==> src/rtl/lsu_pkg.sv <==
// Shared load/store unit definitions: width codes, FSM states, legality helpers.
// Latency: n/a (package only).
// Backpressure: n/a (package only).
package lsu_pkg;

  localparam int DEFAULT_READ_LATENCY = 2;

  // RV32I load/store width codes (funct3)
  localparam logic [2:0] F3_B  = 3'b000;
  localparam logic [2:0] F3_H  = 3'b001;
  localparam logic [2:0] F3_W  = 3'b010;
  localparam logic [2:0] F3_BU = 3'b100;
  localparam logic [2:0] F3_HU = 3'b101;

  typedef enum logic [0:0] {
    ST_IDLE   = 1'b0,
    ST_ACCESS = 1'b1
  } lsu_state_t;

  // Unsigned widths exist only for loads.
  function automatic logic funct3_legal(input logic write, input logic [2:0] f3);
    logic ok;
    case (f3)
      F3_B, F3_H, F3_W: ok = 1'b1;
      F3_BU, F3_HU:     ok = !write;
      default:          ok = 1'b0;
    endcase
    return ok;
  endfunction

  // Snap a byte offset down to the natural alignment of the access width.
  function automatic logic [1:0] align_offset(input logic [2:0] f3, input logic [1:0] off);
    logic [1:0] r;
    case (f3[1:0])
      2'b01:   r = {off[1], 1'b0};
      2'b10:   r = 2'b00;
      default: r = off;
    endcase
    return r;
  endfunction

  function automatic logic misaligned(input logic [2:0] f3, input logic [1:0] off);
    logic m;
    case (f3[1:0])
      2'b01:   m = off[0];
      2'b10:   m = (off != 2'b00);
      default: m = 1'b0;
    endcase
    return m;
  endfunction

endpackage

==> src/rtl/lsu_align.sv <==
// Byte-lane logic: store strobes and steering, load byte/half extraction and extension.
// Latency: purely combinational, zero cycles.
// Backpressure: none; no handshake, outputs follow inputs.
// Ports: st_* describe the store being issued (offset already aligned),
//        ld_* describe the load being completed and the raw memory word.
module lsu_align
  import lsu_pkg::*;
(
  input  logic [2:0]  st_funct3,
  input  logic [1:0]  st_offset,
  input  logic [31:0] st_wdata,
  output logic [3:0]  st_strobe,
  output logic [31:0] st_data,
  input  logic [2:0]  ld_funct3,
  input  logic [1:0]  ld_offset,
  input  logic [31:0] ld_word,
  output logic [31:0] ld_result
);

  logic [31:0] ld_shifted;
  logic [7:0]  ld_byte;
  logic [15:0] ld_half;

  always_comb begin
    st_strobe = 4'b0000;
    st_data   = 32'h0;
    case (st_funct3[1:0])
      2'b00: begin
        st_strobe = 4'b0001 << st_offset;
        st_data   = {24'h0, st_wdata[7:0]} << {st_offset, 3'b000};
      end
      2'b01: begin
        st_strobe = 4'b0011 << st_offset;
        st_data   = {16'h0, st_wdata[15:0]} << {st_offset, 3'b000};
      end
      2'b10: begin
        st_strobe = 4'b1111;
        st_data   = st_wdata;
      end
      default: begin
        st_strobe = 4'b0000;
        st_data   = 32'h0;
      end
    endcase
  end

  // Shift the addressed lane down to bit 0; halves arrive with an even offset.
  assign ld_shifted = ld_word >> {ld_offset, 3'b000};
  assign ld_byte    = ld_shifted[7:0];
  assign ld_half    = ld_shifted[15:0];

  always_comb begin
    ld_result = 32'h0;
    case (ld_funct3)
      F3_B:    ld_result = {{24{ld_byte[7]}}, ld_byte};
      F3_H:    ld_result = {{16{ld_half[15]}}, ld_half};
      F3_W:    ld_result = ld_word;
      F3_BU:   ld_result = {24'h0, ld_byte};
      F3_HU:   ld_result = {16'h0, ld_half};
      default: ld_result = 32'h0;
    endcase
  end

endmodule

==> src/rtl/load_store_unit.sv <==
// Single-outstanding RV32I load/store unit between the core and memory control.
// Latency: store/error respond 1 cycle after accept, loads READ_LATENCY+1 cycles after accept.
// Backpressure: req_ready only in IDLE; it rises with resp_valid so back-to-back issue has no gap.
// Option: define MISALIGNED_TRAP_EN to reject misaligned H/W accesses instead of truncating them.
// Ports: req_* core request, resp_* one-cycle completion, mem_* memory-control side.
module load_store_unit
  import lsu_pkg::*;
#(
  parameter int READ_LATENCY = DEFAULT_READ_LATENCY
) (
  input  logic        clk,
  input  logic        reset,
  input  logic        req_valid,
  output logic        req_ready,
  input  logic        req_write,
  input  logic [2:0]  req_funct3,
  input  logic [31:0] req_address,
  input  logic [31:0] req_wdata,
  output logic        resp_valid,
  output logic [31:0] resp_rdata,
  output logic        resp_error,
  output logic [3:0]  mem_write_enable,
  output logic [31:0] mem_address,
  output logic [31:0] mem_data_in,
  input  logic [31:0] mem_data_out
);

  localparam int CW = (READ_LATENCY >= 1) ? $clog2(READ_LATENCY + 1) : 1;

  lsu_state_t  state, state_next;
  logic [CW-1:0] cnt;
  logic        accept, done;

  logic        acc_write, acc_err;
  logic [2:0]  acc_funct3;
  logic [1:0]  acc_offset;

  logic        req_err;
  logic [1:0]  req_offset;
  logic [3:0]  st_strobe;
  logic [31:0] st_data;
  logic [31:0] ld_result;

  assign req_offset = align_offset(req_funct3, req_address[1:0]);

`ifdef MISALIGNED_TRAP_EN
  assign req_err = !funct3_legal(req_write, req_funct3) ||
                   misaligned(req_funct3, req_address[1:0]);
`else
  assign req_err = !funct3_legal(req_write, req_funct3);
`endif

  lsu_align u_align (
    .st_funct3 (req_funct3),
    .st_offset (req_offset),
    .st_wdata  (req_wdata),
    .st_strobe (st_strobe),
    .st_data   (st_data),
    .ld_funct3 (acc_funct3),
    .ld_offset (acc_offset),
    .ld_word   (mem_data_out),
    .ld_result (ld_result)
  );

  always_ff @(posedge clk) begin
    if (reset) state <= ST_IDLE;
    else       state <= state_next;
  end

  always_comb begin
    state_next = state;
    accept     = 1'b0;
    done       = 1'b0;
    req_ready  = 1'b0;
    case (state)
      ST_IDLE: begin
        req_ready = 1'b1;
        if (req_valid) begin
          accept     = 1'b1;
          state_next = ST_ACCESS;
        end
      end
      ST_ACCESS: begin
        if (cnt == '0) begin
          done       = 1'b1;
          state_next = ST_IDLE;
        end
      end
      default: state_next = ST_IDLE;
    endcase
  end

  always_ff @(posedge clk) begin
    if (reset) begin
      cnt              <= '0;
      acc_write        <= 1'b0;
      acc_err          <= 1'b0;
      acc_funct3       <= 3'b000;
      acc_offset       <= 2'b00;
      resp_valid       <= 1'b0;
      resp_rdata       <= 32'h0;
      resp_error       <= 1'b0;
      mem_write_enable <= 4'b0000;
      mem_address      <= 32'h0;
      mem_data_in      <= 32'h0;
    end else begin
      // Strobes and response fields are single-cycle pulses.
      resp_valid       <= 1'b0;
      resp_rdata       <= 32'h0;
      resp_error       <= 1'b0;
      mem_write_enable <= 4'b0000;

      if (accept) begin
        mem_address      <= {req_address[31:2], 2'b00};
        mem_data_in      <= st_data;
        mem_write_enable <= (req_write && !req_err) ? st_strobe : 4'b0000;
        acc_write        <= req_write;
        acc_err          <= req_err;
        acc_funct3       <= req_funct3;
        acc_offset       <= req_offset;
        // Only legal loads wait on the memory pipeline.
        cnt              <= (req_write || req_err) ? '0 : CW'(READ_LATENCY);
      end else if (state == ST_ACCESS && cnt != '0) begin
        cnt <= cnt - CW'(1);
      end

      if (done) begin
        resp_valid <= 1'b1;
        resp_error <= acc_err;
        resp_rdata <= (acc_write || acc_err) ? 32'h0 : ld_result;
      end
    end
  end

endmodule

==> config.mk <==
export PLATFORM = asap7
export DESIGN_NAME = load_store_unit
export DESIGN_NICKNAME = d
export VERILOG_FILES = /design/src/rtl/lsu_pkg.sv /design/src/rtl/lsu_align.sv /design/src/rtl/load_store_unit.sv
export SDC_FILE = /design/constraint.sdc
export NUM_CORES = 1
export LEC_CHECK = 0
export ABC_CLOCK_PERIOD_IN_PS = 200
export BUFFER_PORTS_ARGS = -buffer_cell BUFx4_ASAP7_75t_R
export CAP_MARGIN = 20
export CORE_MARGIN = 1
export CORE_UTILIZATION = 47
export CORNER = BC
export CTS_CLUSTER_DIAMETER = 10
export DETAILED_ROUTE_END_ITERATION = 6
export HOLD_SLACK_MARGIN = 8.0
export MAX_ROUTING_LAYER = M5
export PLACE_DENSITY = 0.81
export SETUP_SLACK_MARGIN = 2.0
export SLEW_MARGIN = 20
export SYNTH_ARGS = -nofsm -noshare
export SYNTH_HDL_FRONTEND = slang
export SYNTH_SLANG_ARGS = --single-unit
==> constraint.sdc <==
# times in ps, capacitances in fF
create_clock -name clk -period 200 [get_ports clk]
set_clock_uncertainty 20 [all_clocks]
set_input_delay 30 -clock clk [delete_from_list [all_inputs] [get_ports clk]]
set_output_delay 30 -clock clk [all_outputs]
set_load 0.5 [all_outputs]
Yosys cells after proc, flatten, opt, wreduce, memory -nomap -nowiden
Cells that the tools add are included.
Operators by class
  eq/ne operators: 10
  reductions and logical operators: 17
  multiplexer cells: 16
  add/sub/neg operators: 1
  bitwise gates (word level): 4
  shifts and indexed selects: 5
Operators with widths (number)
  case mux 32 bit (5 select lines): 1
  case mux 32 bit (3 select lines): 1
  left shift 16 x 5 -> 32 bit: 1
  left shift 8 x 5 -> 32 bit: 1
  right shift 32 x 5 -> 16 bit: 1
  == test 3 bit, second input constant: 4
  case mux 4 bit (3 select lines): 1
  OR reduction 3 bit: 3
  2-to-1 mux 1 bit: 7
  == test 3 x 1 -> 1 bit, second input constant: 2
  == test 3 x 2 -> 1 bit, second input constant: 2
  logical NOT 3 bit: 2
  2-to-1 mux 2 bit: 3
  logical NOT 2 bit: 2
  NOT 1 bit: 4
  case mux 1 bit (2 select lines): 2
  case mux 2 bit (2 select lines): 1
  nonzero test 2 bit: 2
  OR reduction 2 bit: 2
  left shift 1 x 2 -> 4 bit, first input constant: 1
  left shift 2 x 2 -> 4 bit, first input constant: 1
  == test 2 x 1 -> 1 bit, second input constant: 1
  == test 2 bit, second input constant: 1
  logical AND 1 bit: 2
  other kinds (3): 5
Storage, ports and cells
  bits in registers: 110
  output and inout bits: 103
  logic and storage cells: 65

Depth between registers and ports, before layout
Gate-level depths: netlist of the first run.
  word-level depth: 7
  gate-level depth with buffers: 8
  depth with buffers taken out: 5

Modules after synthesis
Synthesis of the first run repeated with hierarchy kept, for this count alone.
Unflattened totals
  cells, all modules: 663
  area, all modules: 80.146 sq um
Modules (own cells, without submodules)
  load_store_unit: cells an instance 445, times used 1, area each 58.962 sq um, sequential area each 32.076 sq um
  lsu_align: cells an instance 218, times used 1, area each 21.185 sq um, sequential area each 0.000 sq um

Least setup slack after synthesis of the first run
Ideal clock, no wire load.
  kind: flip-flop to flip-flop
  from: reg state
  to: reg resp_rdata[19]
  arrival time: 194.4 ps
  library setup time: 15.0 ps
  clock period less this slack: 229.5 ps
  path buffers: 2
  setup slack: -29.5 ps
  cell stages (with the launch flop): 8
  cell sequence: DFFHQNx1 > INVx1 > AND4x2 > AND4x1 > BUFx6f > AND5x2 > BUFx6f > AO21x2
Between the ends
  longest elaborated chain between the ends: 3
Ends and longest elaborated chain
  start, declared: RTL line load_store_unit.sv:30  | lsu_state_t state, state_next;
  start signal, assigned: RTL line load_store_unit.sv:67  | else state <= state_next;
  2-to-1 mux 1 bit: RTL line load_store_unit.sv:75  | case (state)
  NOT 1 bit (no line)
  OR reduction 3 bit (no line)
  end signal, assigned: RTL line load_store_unit.sv:130  | resp_rdata <= (acc_write || acc_err) ? 32'h0 : ld_result;
  end, declared: RTL line load_store_unit.sv:20  | output logic [31:0] resp_rdata,
Every way passes these cells.
A chain may end at the register's enable or synchronous reset.

Worst setup path after layout of the first run
  from: reg acc_offset[0]
  to: reg resp_rdata[24]
Between the ends
  longest elaborated chain between the ends: 2
Ends and longest elaborated chain
  start, declared: RTL line load_store_unit.sv:36  | logic [1:0] acc_offset;
  start signal, assigned: RTL line load_store_unit.sv:120  | acc_offset <= req_offset;
  right shift 32 x 5 -> 16 bit: RTL line lsu_align.sv:48  | assign ld_shifted = ld_word >> {ld_offset, 3'b000};
  case mux 32 bit (5 select lines): RTL line lsu_align.sv:54  | case (ld_funct3)
Every way passes these cells.

==> metrics.cfg, run 1 <==
[floorplan]
die_h_microns = 14.7
io_pins = 206
initial_core_util = 0.483
fp.dieW_microns = 14.7
num_rows = 46
coreArea_sq_um = 157
die_area_sq_um = 216

[cells_and_area]
nets = 1109
antenna_cells = 0
final_util = 0.739
stdcell_area_sq_um = 116
syn2layout_area_growth_pct = 53.0
fill_cells = 672
final_layout_size_suffix_gt1_frac = 0.638

[timing]
period_needed_ps = 203
setup_violations = 7
min_period_over_period = 1.02
slew_viol_final = 0
hold_viol = 0
slew_headroom = 0.639
tightest_slew_ps = 115
setup_ws_ps = -3.23
rsz0062_at_grt = true
max_freq_mhz = 4920

[logic_synthesis]
yosysUniqueCellTypes = 28
synth_comb_area_leader = compound AO/OA/AOI/OAI gates
synthCells = 614
synth_xor_area_frac = 0.00212
synth_seq_cells = 110
synth_fa_ha_area_frac = 0
synth-simple-area-share = 0.148
yosysSeqAreaShare = 0.423
avgSynthCellArea_sq_um = 0.123
synth_compound_area_frac = 0.304
synth_area_sq_um = 75.8
yosysWarnings = 1

[drt]
antenna_left = 0
drc_errors = 0
drt_first_pass_iters = 3
drt_iter0_markers = 165
wire_per_inst_microns = 1.99
routed_wl_microns = 2190
vias_per_cell = 6.56
vias = 7236

[placement]
numPortBuffers = 203
dpl-instance-area_sq_um = 98.5
dpl.hpwl_microns = 1440
gp_congestion = 0.631

[grt]
grt_max_degree = 70
grt_use_total = 0.161
grt_pass1_wl_microns = 3430
first_global_vias = 7169
grt.overflow.total = 0

[cts]
cts_tree = built
clockBufferDepth = 2
cts.sinks = 110
clkLatencyLatePin_ps = 50
clkSlewWorstSetupHoldPaths_ps = 24
numCtsBuffers = 9
clock-root-buffer = BUFx4
htreeDepth = 3

[pwr]
ir_drop_v = 0.00739
leakage_nw = 77.4
power.density_nw_per_um2 = 17600

[hold_path]
hold_depth = 5
min_from = req_address[1]
hold_class = in -> reg
min_to = mem_write_enable[1]$_SDFF_PP0_

[worst_setup_path]
startpoint = acc_offset[0]$_SDFFE_PP0P_
required_ps = 222
timing.rr.start = acc_offset[0]$_SDFFE_PP0P_
worstSetupStartpointType = flip-flop
ff2ff_setup_slack_ps = -3
r2r_cells = 6
worstSetupEndpointType = flip-flop
crit_fanout = 8
arrival_ps = 226
critPathKind = reg -> reg
r2r_end = resp_rdata[24]$_SDFF_PP0_

[run]
cap_viol_max_count = 0

[outcome]
violations = setup timing
status = complete, but fails checks

-- through the flow --
stage,setup WS [ps],TNS [ps],cells,power (mW),hold slack [ps]
2_1_floorplan,-22.9,-290,615,1.21,13.6
3_5_place_dp,-13.0,-266,894,1.40,29.0
5_1_grt,-7.74,-78.4,1103,2.08,8.23
4_1_cts,-0.572,-0.572,1098,2.02,4.15
6_report,-3.23,-11.1,1103,2.04,10.9
3_3_place_gp,-10.9,-205,894,1.40,29.1
-- flip-flops by register name (all words and copies together) (netlist names) --
name / flops
acc_write: 1
acc_err: 1
acc_offset: 2
state: 1
acc_funct3: 3
cnt: 2
mem_address: 30
resp_valid: 1
mem_write_enable: 4
resp_error: 1
mem_data_in: 32
resp_rdata: 32
-- worst max-delay path by stage --
stage                                end  cells after the start
4_1_cts        resp_rdata[24]$_SDFF_PP0_                      6
2_1_floorplan  resp_rdata[19]$_SDFF_PP0_                      7
3_5_place_dp   resp_rdata[20]$_SDFF_PP0_                      6
5_1_grt        resp_rdata[24]$_SDFF_PP0_                      6
6_report       resp_rdata[24]$_SDFF_PP0_                      6
3_3_place_gp   resp_rdata[20]$_SDFF_PP0_                      6
-- placed cells by master, fill, tap and decap left out, drive strengths merged, types with 9 or more instances in the layout --
master    n
AND3     10
AO21     37
OAI21    17
OA21     26
OR2      38
AO32     15
AND2     49
AOI21    18
NAND2    16
DFFHQN  110
INV     136
OA211    62
AO22      9
BUF     434
-- repair_timing --
item / in CTS / in global routing
gates cloned: 2 / 0
pin swaps: 2 / 1
setup buffers: 2 / 0
resized for setup: 10 / 6
endpoints found under the hold margin: 110 / 5
hold buffers: 184 / 5
endpoints found under the setup margin: 26 / 26
-- synth_stat cells --
cell / n / share of area
INVx1: 131 / 0.076
DFFHQNx1: 110 / 0.42
OA211x2: 62 / 0.095
AND2x2: 49 / 0.057
BUFx2: 41 / 0.039
OR2x2: 38 / 0.044
AO21x1: 27 / 0.031
OA21x2: 26 / 0.035
AOI21x1: 18 / 0.028
OAI21x1: 17 / 0.026
NAND2x1: 16 / 0.018
AO32x1: 15 / 0.023
AND3x1: 10 / 0.012
AO21x2: 10 / 0.013
AO22x1: 9 / 0.016
AO222x2: 8 / 0.018
AOI22x1: 8 / 0.015
OR3x1: 4 / 0.0046
BUFx6f: 3 / 0.0058
NOR2x1: 3 / 0.0035
AND4x1: 2 / 0.0027
AND4x2: 1 / 0.0015
AND5x1: 1 / 0.0015
AND5x2: 1 / 0.0038
AO221x1: 1 / 0.0019
INVx5: 1 / 0.0013
TIELOx1: 1 / 0.00058
XNOR2x2: 1 / 0.0021
-- final cells by class --
class | instances | area [sq um] | share of cell area
timing repair buffer | 422 | 37.6 | 0.324
clock buffer | 12 | 1.91 | 0.0165
clock inverter | 4 | 0.379 | 0.00327
multi-input combinational | 329 | 35.4 | 0.305
tap | 92 | 2.68 | 0.0231
tie | 2 | 0.0875 | 0.000755
sequential | 110 | 32.1 | 0.277
inverter | 132 | 5.88 | 0.0507
-- metal layers --
layer	track usage	wire length, microns	vias to the layer above
M2	0.244	693	3740
M6	-	0	0
M5	0.0456	112	0
M3	0.267	1120	555
M1	-	-	2820
M4	0.0449	270	121
M7	-	0	-
-- critical path, stage by stage, from the launching register on --
cell and delay [ps]:
DFFHQNx1 48, BUFx3 18, AND2x4 13, AO21x1 12, AO221x2 29, AND5x2 38
AO21x2 16
-- power breakdown --
group	internal, mW	total (mW)	switching, mW
combinational	0.346	0.574	0.228
sequential	0.883	0.899	0.0157
clock	0.268	0.563	0.294
-- logic make-up (layout without fill, tap and decap cells) --
kind of cell    count (synthesis)  count (layout)
xor+xnor                        1               1
compound gates                201             201
flops                         110             110
other cells                     1               2
buf+inv                       176             570
simple gates                  125             127
Note: power is estimated with default switching activity, not from simulation.
==> inputs of run 2 (changes only) <==
Settings changed: SETUP_SLACK_MARGIN 2.0 to 15.0.
==> metrics.cfg, run 2 (same netlist as run 1, synthesis figures left out) <==
[outcome]
status = finished clean

[worst_setup_path]
max_stage_delay_ps = 57
cp_slowest_cell = DFFHQNx2
timing.rr.start = acc_offset[0]$_SDFFE_PP0P_
worstSetupEndpointType = flip-flop
ff2ff_setup_slack_ps = 1
crit_family = compound AO/OA/AOI/OAI gates
worstSetupStartpointType = flip-flop
crit_buf_inv = 1
crit_fanout = 20
required_ps = 229
arrival_ps = 228
worstPathCellList = BUFx6f > AND2x2 > AO21x1 > AO22x1 > AO32x1 > OA21x2
r2r_cells = 6
r2r_end = resp_rdata[8]$_SDFF_PP0_
critPathKind = reg -> reg
startpoint = acc_offset[0]$_SDFFE_PP0P_

[drt]
wl_m3_microns = 1100
vias_per_cell = 6.49
antenna_left = 0
wl_m2_microns = 706
maxUsedRoutingLayer = M5
m4_length_microns = 265
routed_wl_microns = 2190
drt_iter0_markers = 145
wire_per_inst_microns = 1.98
vias = 7157
drc_errors = 0
drt_first_pass_iters = 4

[floorplan]
die_h_microns = 14.7
initial_core_util = 0.483
fp.dieW_microns = 14.7
die_area_sq_um = 216
coreArea_sq_um = 157
io_pins = 206
num_rows = 46

[cts]
clkLatencyLatePin_ps = 50
htreeDepth = 3
numCtsBuffers = 9
cts.sinks = 110
clkSlewWorstSetupHoldPaths_ps = 22
cts_tree = built
clockBufferDepth = 2
clock-root-buffer = BUFx4

[placement]
dpl.hpwl_microns = 1450
numPortBuffers = 203
dpl-instance-area_sq_um = 98.4
gp_congestion = 0.626

[pwr]
ir_drop_v = 0.00658
fin_total_pwr_mw = 2.03
power.density_nw_per_um2 = 17400
leakage_nw = 77.5

[hold_path]
hold_class = in -> reg
hold_depth = 4
min_from = req_wdata[2]
min_to = mem_data_in[18]$_SDFFE_PP0P_

[grt]
grt.overflow.total = 0
grt_max_degree = 70
grt_pass1_wl_microns = 3400
first_global_vias = 7046
grt_use_total = 0.161

[timing]
slew_headroom = 0.609
min_period_over_period = 0.994
max_freq_mhz = 5030
setup_violations = 0
period_needed_ps = 199
slew_viol_final = 0
rsz0062_at_grt = true
hold_viol = 0
tightest_slew_ps = 125

[cells_and_area]
final_layout_size_suffix_gt1_frac = 0.640
reg_top3 = mem_data_in: 32 flops, resp_rdata: 32 flops, mem_address: 30 flops
layout_commonest_cell = BUFx4
final_cell_mix = BUFx4, BUFx2, INVx1, DFFHQNx1, OA211x2
antenna_cells = 0
stdcell_area_sq_um = 116
syn2layout_area_growth_pct = 53.3
nets = 1110

[run]
cap_viol_max_count = 0

==> run 2: changes by cell type in the layout (fill, tap and decap cells not counted), sizes merged <==
cell / previous run / this run
BUF: 434 / 437
INV: 136 / 133
AND5: 4 / 3
==> run 2: power by group <==
part	leakage (nW)	internal, mW	switching [mW]
sequential	17.9	0.883	0.0168
clock	1.88	0.278	0.272
combinational	57.7	0.349	0.226
==> run 2: routing by layer <==
metal | global-route usage | vias up
M4 | 0.0436 | 126
M2 | 0.248 | 3672
M5 | 0.0446 | 0
M6 | - | 0
M7 | - | -
M1 | - | 2816
M3 | 0.264 | 543
==> run 2: through the flow <==
step	setup TNS, ps	worst slack (ps)	hold slack (ps)	util	std cells
finish	0	1.11	10.5	0.740	1102
floorplan	-290	-22.9	13.6	-	615
global placement	-254	-10.8	28.5	0.627	891
detailed placement	-322	-13.0	28.4	0.627	891
CTS	0	1.79	3.80	0.731	1090
global route	-15.8	-2.73	8.10	0.740	1102
==> run 2: how the worst max path moves through the flow <==
stage	end	slack [ps]	cells after the start
6_report	resp_rdata[8]$_SDFF_PP0_	1	6
5_1_grt	resp_rdata[21]$_SDFF_PP0_	-3	5
4_1_cts	resp_rdata[21]$_SDFF_PP0_	2	5
3_5_place_dp	resp_rdata[21]$_SDFF_PP0_	-13	6
3_3_place_gp	resp_rdata[24]$_SDFF_PP0_	-11	6
2_1_floorplan	resp_rdata[19]$_SDFF_PP0_	-23	7
==> run 2: tightest hold or removal path, cell delays in order <==
cell and delay [ps]:
BUFx2 11, BUFx4 19, AO222x2 20, AND2x2 13
==> run 2: layout make-up <==
class / instances / area (sq um)
inverter: 132 / 5.88
clock buffer: 13 / 2.06
sequential: 110 / 32.1
timing repair buffer: 424 / 37.9
clock inverter: 1 / 0.0729
tap: 92 / 2.68
tie: 2 / 0.0875
multi-input combinational: 328 / 35.4
fill: 673 / 40.8
==> run 2: timing repair <==
item,CTS,global route
endpoints found under the hold margin,110,6
pin swaps,0,6
hold buffers,182,6
gates resized for setup,10,11
setup buffers,1,5
gates cloned,2,1
endpoints found under the setup margin,44,68
==> inputs of run 3 (changes only) <==
Settings changed: ABC_CLOCK_PERIOD_IN_PS 200 to 170, CORE_UTILIZATION 47 to 45, PLACE_DENSITY 0.81 to 0.78.
Clock period 200 ps to 170 ps, I/O delays scaled along.
==> metrics.cfg, run 3 (same netlist as run 1, synthesis figures left out) <==
[outcome]
status = complete, but fails checks
violations = setup timing

[pwr]
ir_drop_v = 0.00741
swShare = 0.265
power.density_nw_per_um2 = 19300
internal-power_mw = 1.82
clockPowerShare = 0.248
leakage_nw = 90.2
fin_total_pwr_mw = 2.47
pwr-share-comb = 0.323
power.switching_mw = 0.656
power_frac_seq = 0.429

[cells_and_area]
nets = 1207
final_layout_size_suffix_gt1_frac = 0.693
antenna_cells = 0
layout_commonest_cell = BUFx2
syn2layout_area_growth_pct = 69.4
reg_top3 = mem_data_in: 32 flops, resp_rdata: 32 flops, mem_address: 30 flops
final_cell_mix = BUFx2, BUFx4, DFFHQNx1, INVx1, BUFx4f
stdcell_area_sq_um = 128
fill_cells = 616

[drt]
m4_length_microns = 261
drc_errors = 0
routed_wl_microns = 2530
drt_iter0_markers = 174
vias = 7898
maxUsedRoutingLayer = M5
wl_m3_microns = 1320
drt_first_pass_iters = 4
antenna_left = 0
wire_per_inst_microns = 2.11
wl_m2_microns = 774
vias_per_cell = 6.57

[timing]
min_period_over_period = 1.23
rsz0062_at_grt = true
slew_headroom = 0.697
setup_violations = 104
setup_ws_ps = -39.2
max_freq_mhz = 4780
hold_viol = 0
tns_ps = -2164
hold-worst-slack_ps = 8.84
tightest_slew_ps = 96.9
slew_viol_final = 0
period_needed_ps = 209

[grt]
grt_pass1_wl_microns = 3700
grt_use_total = 0.166
grt.overflow.total = 0
grt_max_degree = 70
first_global_vias = 7520

[worst_setup_path]
critPathKind = reg -> reg
worstSetupEndpointType = flip-flop
arrival_ps = 229
worstSetupStartpointType = flip-flop
crit_fanout = 8
required_ps = 190

[floorplan]
num_rows = 47
initial_core_util = 0.463
die_area_sq_um = 224
die_h_microns = 15.0
coreArea_sq_um = 164
io_pins = 206
fp.dieW_microns = 15.0

[cts]
clkLatencyLatePin_ps = 51
numCtsBuffers = 9
clockBufferDepth = 2
htreeDepth = 3
clock-root-buffer = BUFx4
clkSlewWorstSetupHoldPaths_ps = 24
cts_tree = built
cts.sinks = 110

[placement]
numPortBuffers = 203
place_ws_ps = -43.5
dpl-instance-area_sq_um = 100
gp_congestion = 0.644
dpl.hpwl_microns = 1460

[hold_path]
hold_class = in -> reg

[run]
cap_viol_max_count = 0

==> run 3: cell count changes in the layout (fill, tap and decap cells not counted), sizes merged <==
| cell | change |
|---|---|
| BUF | +98 |
| NAND2 | +1 |
==> run 3: critical path: stages (launching register included) <==
cell      delay [ps]
DFFHQNx2          46
BUFx3             17
AND2x2            15
AO21x1            12
AO221x1           28
AND5x2            40
AO21x1            19
==> run 3: repair_timing <==
item | in CTS | in global routing
setup endpoints to repair | 206 | 208
hold buffers | 195 | 34
endpoints found under the hold margin | 109 | 28
gates cloned | 12 | 0
setup buffers | 24 | 10
resized for setup | 176 | 36
pin swaps | 22 | 9
==> run 3: stage by stage <==
| step | utilization | std cells |
|---|---|---|
| after floorplan | - | 615 |
| after global placement | 0.613 | 912 |
| after detailed placement | 0.613 | 912 |
| after CTS | 0.758 | 1159 |
| after global routing | 0.783 | 1203 |
| final | 0.783 | 1203 |
==> run 3: worst paths after layout <==
kind / startpoint / endpoint / slack, ps / cells after the start
hold / removal: mem_data_out[4] / resp_rdata[4]$_SDFF_PP0_ / 9 / 5
setup reg to reg: acc_offset[0]$_SDFFE_PP0P_ / resp_rdata[30]$_SDFF_PP0_ / -39 / 6
hold reg to reg: acc_err$_SDFFE_PP0P_ / resp_error$_SDFF_PP0_ / 29 / 2
setup / recovery: acc_offset[0]$_SDFFE_PP0P_ / resp_rdata[30]$_SDFF_PP0_ / -39 / 6
==> run 3: layout make-up <==
cell class / instances / area (sq um) / area share
Sequential cell: 110 / 32.1 / 0.250
Clock buffer: 15 / 1.97 / 0.0153
Tap cell: 94 / 2.74 / 0.0214
Timing Repair Buffer: 520 / 49.0 / 0.382
Clock inverter: 1 / 0.0729 / 0.000568
Tie cell: 2 / 0.0875 / 0.000682
Inverter: 132 / 6.17 / 0.0481
Multi-Input combinational cell: 329 / 36.2 / 0.282
==> run 3: per-layer routing <==
metal	global-route usage	vias to the layer above
M3	0.280	639
M1	-	3013
M2	0.241	4078
M7	-	-
M5	0.0549	0
M6	-	0
M4	0.0411	168
==> run 3: power groups by stage <==
stage          logic, mW  clock network (mW)  registers (mW)
3_3_place_gp       0.564                   0            1.10
6_report           0.799               0.615            1.06
3_5_place_dp       0.570                   0            1.10
2_1_floorplan      0.347                   0            1.10
5_1_grt            0.823               0.638            1.06
4_1_cts            0.746               0.610            1.06
